**src/rtl/program_loader_pkg.sv**
```systemverilog
// Shared constants and state encoding for the instruction-memory loader and
// the fetch/halt-detect path, so both agree on the end-of-program marker.
package program_loader_pkg;

  localparam int          PL_ADDR_W    = 8;
  localparam logic [31:0] PL_HALT_WORD = 32'hFC00_0000;

  typedef enum logic [1:0] {
    ST_LOAD  = 2'd0,
    ST_WRITE = 2'd1,
    ST_DONE  = 2'd2,
    ST_ERR   = 2'd3
  } loader_state_e;

endpackage

```
**src/rtl/program_loader_if.sv**
```systemverilog
// Host byte stream plus instruction-memory write port seen by the loader.
interface program_loader_if
  import program_loader_pkg::*;
#(
  parameter int ADDR_W = PL_ADDR_W
);

  // Byte stream: a byte moves on a rising edge where in_valid && in_ready.
  // The source keeps in_data stable and in_valid high until that edge;
  // in_valid without in_ready consumes nothing.
  logic [7:0]        in_data;
  logic              in_valid;
  logic              in_ready;

  logic              mem_we;
  logic [ADDR_W-1:0] mem_addr;
  logic [31:0]       mem_wdata;

  modport master (
    output in_data, in_valid,
    input  in_ready, mem_we, mem_addr, mem_wdata
  );

  modport slave (
    input  in_data, in_valid,
    output in_ready, mem_we, mem_addr, mem_wdata
  );

endinterface

```
**src/rtl/program_loader.sv**
```systemverilog
// Packs a big-endian byte stream into 32-bit words and writes them to
// consecutive instruction addresses; releases the CPU once the halt word lands.
module program_loader
  import program_loader_pkg::*;
#(
  parameter int          ADDR_W    = PL_ADDR_W,
  parameter int          DEPTH     = 256,
  parameter logic [31:0] HALT_WORD = PL_HALT_WORD
) (
  input  logic          clk,
  input  logic          rst,
  program_loader_if.slave bus,
  output logic          cpu_rst,
  output logic          done,
  output logic          err,
  output loader_state_e state_dbg
);

  loader_state_e     state_q, state_d;
  logic [1:0]        cnt_q, cnt_d;
  logic [ADDR_W-1:0] addr_q, addr_d;
  logic [31:0]       word_q, word_d;
  logic [ADDR_W-1:0] maddr_q, maddr_d;
  logic [31:0]       mdata_q, mdata_d;
  logic              ready;
  logic              xfer;

  assign ready = (state_q == ST_LOAD) && !rst;
  assign xfer  = ready && bus.in_valid;

  always_comb begin
    state_d = state_q;
    cnt_d   = cnt_q;
    addr_d  = addr_q;
    word_d  = word_q;
    maddr_d = maddr_q;
    mdata_d = mdata_q;
    unique case (state_q)
      ST_LOAD: begin
        if (xfer) begin
          word_d = {word_q[23:0], bus.in_data};
          cnt_d  = cnt_q + 2'd1;
          // Latch the write port on the 4th byte so it holds after WRITE.
          if (cnt_q == 2'd3) begin
            state_d = ST_WRITE;
            maddr_d = addr_q;
            mdata_d = word_d;
          end
        end
      end
      ST_WRITE: begin
        if (word_q == HALT_WORD) begin
          state_d = ST_DONE;
        end else if (addr_q == ADDR_W'(DEPTH - 1)) begin
          state_d = ST_ERR;
        end else begin
          addr_d  = addr_q + ADDR_W'(1);
          state_d = ST_LOAD;
        end
      end
      default: ;
    endcase
  end

  always_ff @(posedge clk or posedge rst) begin
    if (rst) begin
      state_q <= ST_LOAD;
      cnt_q   <= '0;
      addr_q  <= '0;
      word_q  <= '0;
      maddr_q <= '0;
      mdata_q <= '0;
    end else begin
      state_q <= state_d;
      cnt_q   <= cnt_d;
      addr_q  <= addr_d;
      word_q  <= word_d;
      maddr_q <= maddr_d;
      mdata_q <= mdata_d;
    end
  end

  assign bus.in_ready  = ready;
  assign bus.mem_we    = (state_q == ST_WRITE);
  assign bus.mem_addr  = maddr_q;
  assign bus.mem_wdata = mdata_q;
  assign done          = (state_q == ST_DONE);
  assign err           = (state_q == ST_ERR);
  assign cpu_rst       = (state_q != ST_DONE);
  assign state_dbg     = state_q;

endmodule
```
**src/flat_wrapper.sv**
```systemverilog
// flat-port wrapper written by rule: the top's interface ports become plain ports
module program_loader_flat import program_loader_pkg::*;
#(
  parameter int          ADDR_W    = PL_ADDR_W,
  parameter int          DEPTH     = 256,
  parameter logic [31:0] HALT_WORD = PL_HALT_WORD
)
  (clk, rst, cpu_rst, done, err, state_dbg, bus_in_data, bus_in_valid, bus_in_ready, bus_mem_we, bus_mem_addr, bus_mem_wdata);
  program_loader_if #(.ADDR_W(ADDR_W)) bus_i ();
  input  logic clk;
  input  logic rst;
  output logic cpu_rst;
  output logic done;
  output logic err;
  output loader_state_e state_dbg;
  input wire logic [$bits(bus_i.in_data)-1:0] bus_in_data;
  input wire logic [$bits(bus_i.in_valid)-1:0] bus_in_valid;
  output wire logic [$bits(bus_i.in_ready)-1:0] bus_in_ready;
  output wire logic [$bits(bus_i.mem_we)-1:0] bus_mem_we;
  output wire logic [$bits(bus_i.mem_addr)-1:0] bus_mem_addr;
  output wire logic [$bits(bus_i.mem_wdata)-1:0] bus_mem_wdata;
  assign bus_i.in_data = bus_in_data;
  assign bus_i.in_valid = bus_in_valid;
  assign bus_in_ready = bus_i.in_ready;
  assign bus_mem_we = bus_i.mem_we;
  assign bus_mem_addr = bus_i.mem_addr;
  assign bus_mem_wdata = bus_i.mem_wdata;
  program_loader #(.ADDR_W(ADDR_W), .DEPTH(DEPTH), .HALT_WORD(HALT_WORD)) u_core (.clk(clk), .rst(rst), .bus(bus_i), .cpu_rst(cpu_rst), .done(done), .err(err), .state_dbg(state_dbg));
endmodule
```
**config.mk**
```make
export PLATFORM = ihp-sg13g2
export DESIGN_NAME = program_loader_flat
export DESIGN_NICKNAME = d
export VERILOG_FILES = /design/src/rtl/program_loader_pkg.sv /design/src/rtl/program_loader_if.sv /design/src/rtl/program_loader.sv /design/src/flat_wrapper.sv
export SDC_FILE = /design/constraint.sdc
export NUM_CORES = 1
export LEC_CHECK = 0
export BUFFER_PORTS_ARGS = -buffer_cell sg13g2_buf_2
export CORE_MARGIN = 18
export CORE_UTILIZATION = 55
export DETAILED_ROUTE_END_ITERATION = 8
export PLACE_DENSITY = 0.84
export SLEW_MARGIN = 20
export SYNTH_ARGS = -nofsm -noshare
export SYNTH_HDL_FRONTEND = slang
export SYNTH_SLANG_ARGS = --single-unit
```
**constraint.sdc**
```tcl
create_clock -name clk -period 5.1 [get_ports clk]
set_input_delay 0.51 -clock clk [delete_from_list [all_inputs] [get_ports clk]]
set_output_delay 0.51 -clock clk [all_outputs]
set_load 0.05 [all_outputs]
```
==> flow_metrics.py <==
metrics = {
    "sta": {
        "finalSetupTns_ns": 0,
        "slew_violations": 0,
        "fanout_violations": 1,
        "slew_headroom_pct": 87.7,
        "hold_violations": 0,
        "setup_violations": 0,
        "fin_skew_ns": 0.00364,
        "clock.fmax_ghz": 0.514,
        "tightest_slew_ns": 0.308,
        "fin_crit_ns": 1.95,
        "rsz0062_at_grt": "false",
        "final_critical_path_setup_slack_ns": 3.15,
        "period_share_pct": 38.2,
    },
    "clock_tree": {
        "cts_max_level": 4,
        "path_clk_slew_ns": 0.03,
        "cts_resized": 0,
        "clkSinkCount": 84,
        "postCtsSetupBuffers": 0,
        "clockBufferDepth": 2,
        "cts_root_buf": "buf_4",
        "cts_buffers": 17,
        "cts_tree": "done",
        "clock_latency_ns": 0.33,
        "holdBufCountCts": 0,
    },
    "run_status": {
        "status": "complete, but fails checks",
        "violations": "max-fanout violations",
    },
    "logic_synthesis": {
        "ys_seq_area_share_pct": 66.8,
        "synth_fp_nets": 236,
        "yosysWarnings": 1,
        "synth_area_mm2": 0.00616,
        "avgSynthCellArea_um2": 27.4,
        "syn-instance-count": 225,
        "synth.ff_latch_count": 84,
        "yosysUniqueCellTypes": 24,
    },
    "layout": {
        "antenna_cells": 0,
        "nFillCells": 462,
        "area_growth_pct": 16.9,
        "drive_gt1_share_pct": 25.8,
        "final_net_count": 327,
    },
    "setup_path": {
        "r2r-end": "u_core.bus.mem_wdata[9]$_DFFE_PP0P_",
        "critPathLaunchType": "register",
        "critPathCapture": "u_core.bus.mem_wdata[9]$_DFFE_PP0P_",
        "worstReg2RegStart": "u_core.state_dbg[1]$_DFFE_PP0P_",
        "slowest_stage": "nand4_1",
        "reg2regPathDepth": 7,
        "worstPathMaxFanout": 8,
        "critPathCaptureType": "register",
        "setup.worst_path.class": "register to register",
        "path_cells": "nor3_1 > nand4_1 > buf_1 > buf_1 > buf_1 > buf_1 > mux2_2",
        "crit_family": "buffers and inverters",
        "cp.depth": 7,
        "arrival_ns": 2.16,
        "crit_path_start": "u_core.state_dbg[1]$_DFFE_PP0P_",
        "cp_num_buf_inv": 4,
        "cp_common_cell": "buf_1",
        "r2r_slack_ns": 3.15,
        "required_ns": 5.32,
        "critical_path.max_stage_delay_ns": 0.35,
    },
    "drt": {
        "dr.pass1.iters": 4,
        "top_layer": "Metal4",
        "wl_metal3_um": 3940,
        "post_drt_via_cell_ratio": 6.14,
        "routed-wl-metal4_um": 172,
        "drc": 0,
        "drt.antenna.violating_nets": 0,
        "wl_um": 9410,
        "vias": 2001,
        "wl_metal2_um": 5300,
        "detail_route.wl_per_cell_um": 28.9,
        "drt-initial-drc-count": 170,
    },
    "power_and_ir_drop": {
        "power.density_mw_per_mm2": 344,
        "power_frac_clock_pct": 16.5,
        "p_comb_share_pct": 25.4,
        "seq_power_share_pct": 58.1,
        "sw_frac_of_total_pct": 27.5,
        "power.switching_mw": 0.680,
        "p_int_mw": 1.79,
        "power.leakage_nw": 276,
        "irDropWorstVdd_uv": 3040,
    },
    "global_route": {
        "grt_pass1_wl_um": 14900,
        "grt_max_degree": 17,
        "grt_pass1_vias": 2181,
        "grt-ovfl-total": 0,
        "track_usage_pct": 6.95,
        "antenna_found_initial": 0,
    },
    "die": {
        "die_width_um": 142,
        "ios": 58,
        "die_height_um": 142,
        "design.core.area_mm2": 0.0107,
        "start_util_pct": 57.4,
        "rows": 27,
        "design.die.area_mm2": 0.0201,
        "taps": 0,
    },
    "run": {
        "maxCapViolCount": 0,
    },
    "placed_design": {
        "portBuffers": 57,
        "gp_congestion": 0.499,
        "dpl.hpwl_um": 7270,
        "place_ws_ns": 2.82,
    },
    "hold_path": {
        "hold_path_class": "register to register",
        "worstHoldStart": "u_core.bus.mem_addr[2]$_DFFE_PP0P_",
    },
}
[placed cells by master (no fill, tap or decap), drive strengths merged]
cell type and instances:
inv 20, nand4 6, nand2 8, and3 2, xor2 4, o21ai 5, nand2b 2, and2 2
and4 1, a22oi 1, nand3 4, dfrbpq 84, nor2 4, xnor2 4, nor3 4, buf 97
mux2 70, nand3b 1, nor4 7
[how the worst min path moves through the flow]
| stage | endpoint | slack, ns | cells past startpoint |
|---|---|---|---|
| after detailed placement | u_core.bus.mem_addr[2]$_DFFE_PP0P_ | 0.27 | 2 |
| final | u_core.bus.mem_addr[2]$_DFFE_PP0P_ | 0.28 | 2 |
| after floorplan | u_core.cnt_q[1]$_DFFE_PP0P_ | 0.26 | 1 |
| after global placement | u_core.bus.mem_addr[2]$_DFFE_PP0P_ | 0.27 | 2 |
| after global routing | u_core.cnt_q[1]$_DFFE_PP0P_ | 0.31 | 1 |
| after CTS | u_core.bus.mem_addr[2]$_DFFE_PP0P_ | 0.28 | 2 |
[power by group through the flow]
stage | clock [mW] | combinational [mW] | sequential [mW]
after detailed placement | 0 | 0.638 | 1.45
after CTS | 0.416 | 0.638 | 1.44
after global placement | 0 | 0.623 | 1.44
final | 0.408 | 0.628 | 1.44
after floorplan | 0 | 0.249 | 1.63
after global routing | 0.443 | 0.670 | 1.47
[logic make-up (layout without fill, tap and decap cells)]
group	count (synthesis)	in the layout	share of synthesized area [%]
AOI/OAI and AO/OA	6	6	0.913
muxes	70	70	20.7
DFF	84	84	66.8
xor gates and xnor gates	8	8	1.89
and+or+nand+nor	41	41	7.34
buffers and inverters	16	117	2.33
[area by class of cell]
type / count / area [µm²] / share of cell area (%)
sequential: 84 / 4120 / 57.2
timing repair buffer: 80 / 684 / 9.50
clock buffer: 17 / 392 / 5.44
inverter: 8 / 43.5 / 0.605
clock inverter: 12 / 65.3 / 0.907
multi-input combinational: 125 / 1900 / 26.4
[per-layer routing]
| layer | track usage [%] | vias up |
|---|---|---|
| Metal1 | - | 1062 |
| Metal2 | 18.8 | 909 |
| Metal3 | 10.0 | 30 |
| Metal4 | 0 | 0 |
| Metal5 | 0 | - |
[registers in the layout, summed over array words and instances (netlist names)]
register and count:
u_core.state_dbg 2, u_core.bus.mem_addr 8, u_core.cnt_q 2, u_core.word_q 32, u_core.addr_q 8, u_core.bus.mem_wdata 32
[cell usage after synthesis]
library cell | number | area share (%)
inv_1 | 8 | 0.71
nand2_2 | 1 | 0.18
nor4_1 | 2 | 0.35
nand4_1 | 6 | 1.1
mux2_1 | 67 | 20
nand3b_1 | 1 | 0.21
buf_2 | 3 | 0.44
dfrbpq_1 | 84 | 67
nor2_2 | 1 | 0.18
xor2_1 | 4 | 0.94
a22oi_1 | 1 | 0.18
nand2b_1 | 2 | 0.29
nor4_2 | 5 | 1.8
nand3_1 | 4 | 0.59
nor2_1 | 3 | 0.35
mux2_2 | 3 | 0.97
o21ai_1 | 5 | 0.74
and3_1 | 2 | 0.41
nand2_1 | 7 | 0.82
xnor2_1 | 4 | 0.94
buf_4 | 5 | 1.2
and4_1 | 1 | 0.24
and2_1 | 2 | 0.29
nor3_1 | 4 | 0.59
[worst min-delay path, cell delays in order (launching register included)]
cell      delay [ns]
dfrbpq_1        0.18
nand2_1         0.04
o21ai_1         0.04
[per-stage QoR]
stage / power, mW / hold WS (ns) / utilization, % / cell area, µm² / cells
2_1_floorplan: 1.88 / 0.260 / - / 6160 / 225
3_3_place_gp: 2.07 / 0.274 / 62.8 / 6740 / 297
3_5_place_dp: 2.09 / 0.275 / 62.8 / 6740 / 297
4_1_cts: 2.50 / 0.285 / 67.1 / 7200 / 326
5_1_grt: 2.58 / 0.306 / 67.1 / 7200 / 326
6_report: 2.47 / 0.283 / 67.1 / 7200 / 326
No activity file was read; power rests on OpenSTA's default activity.
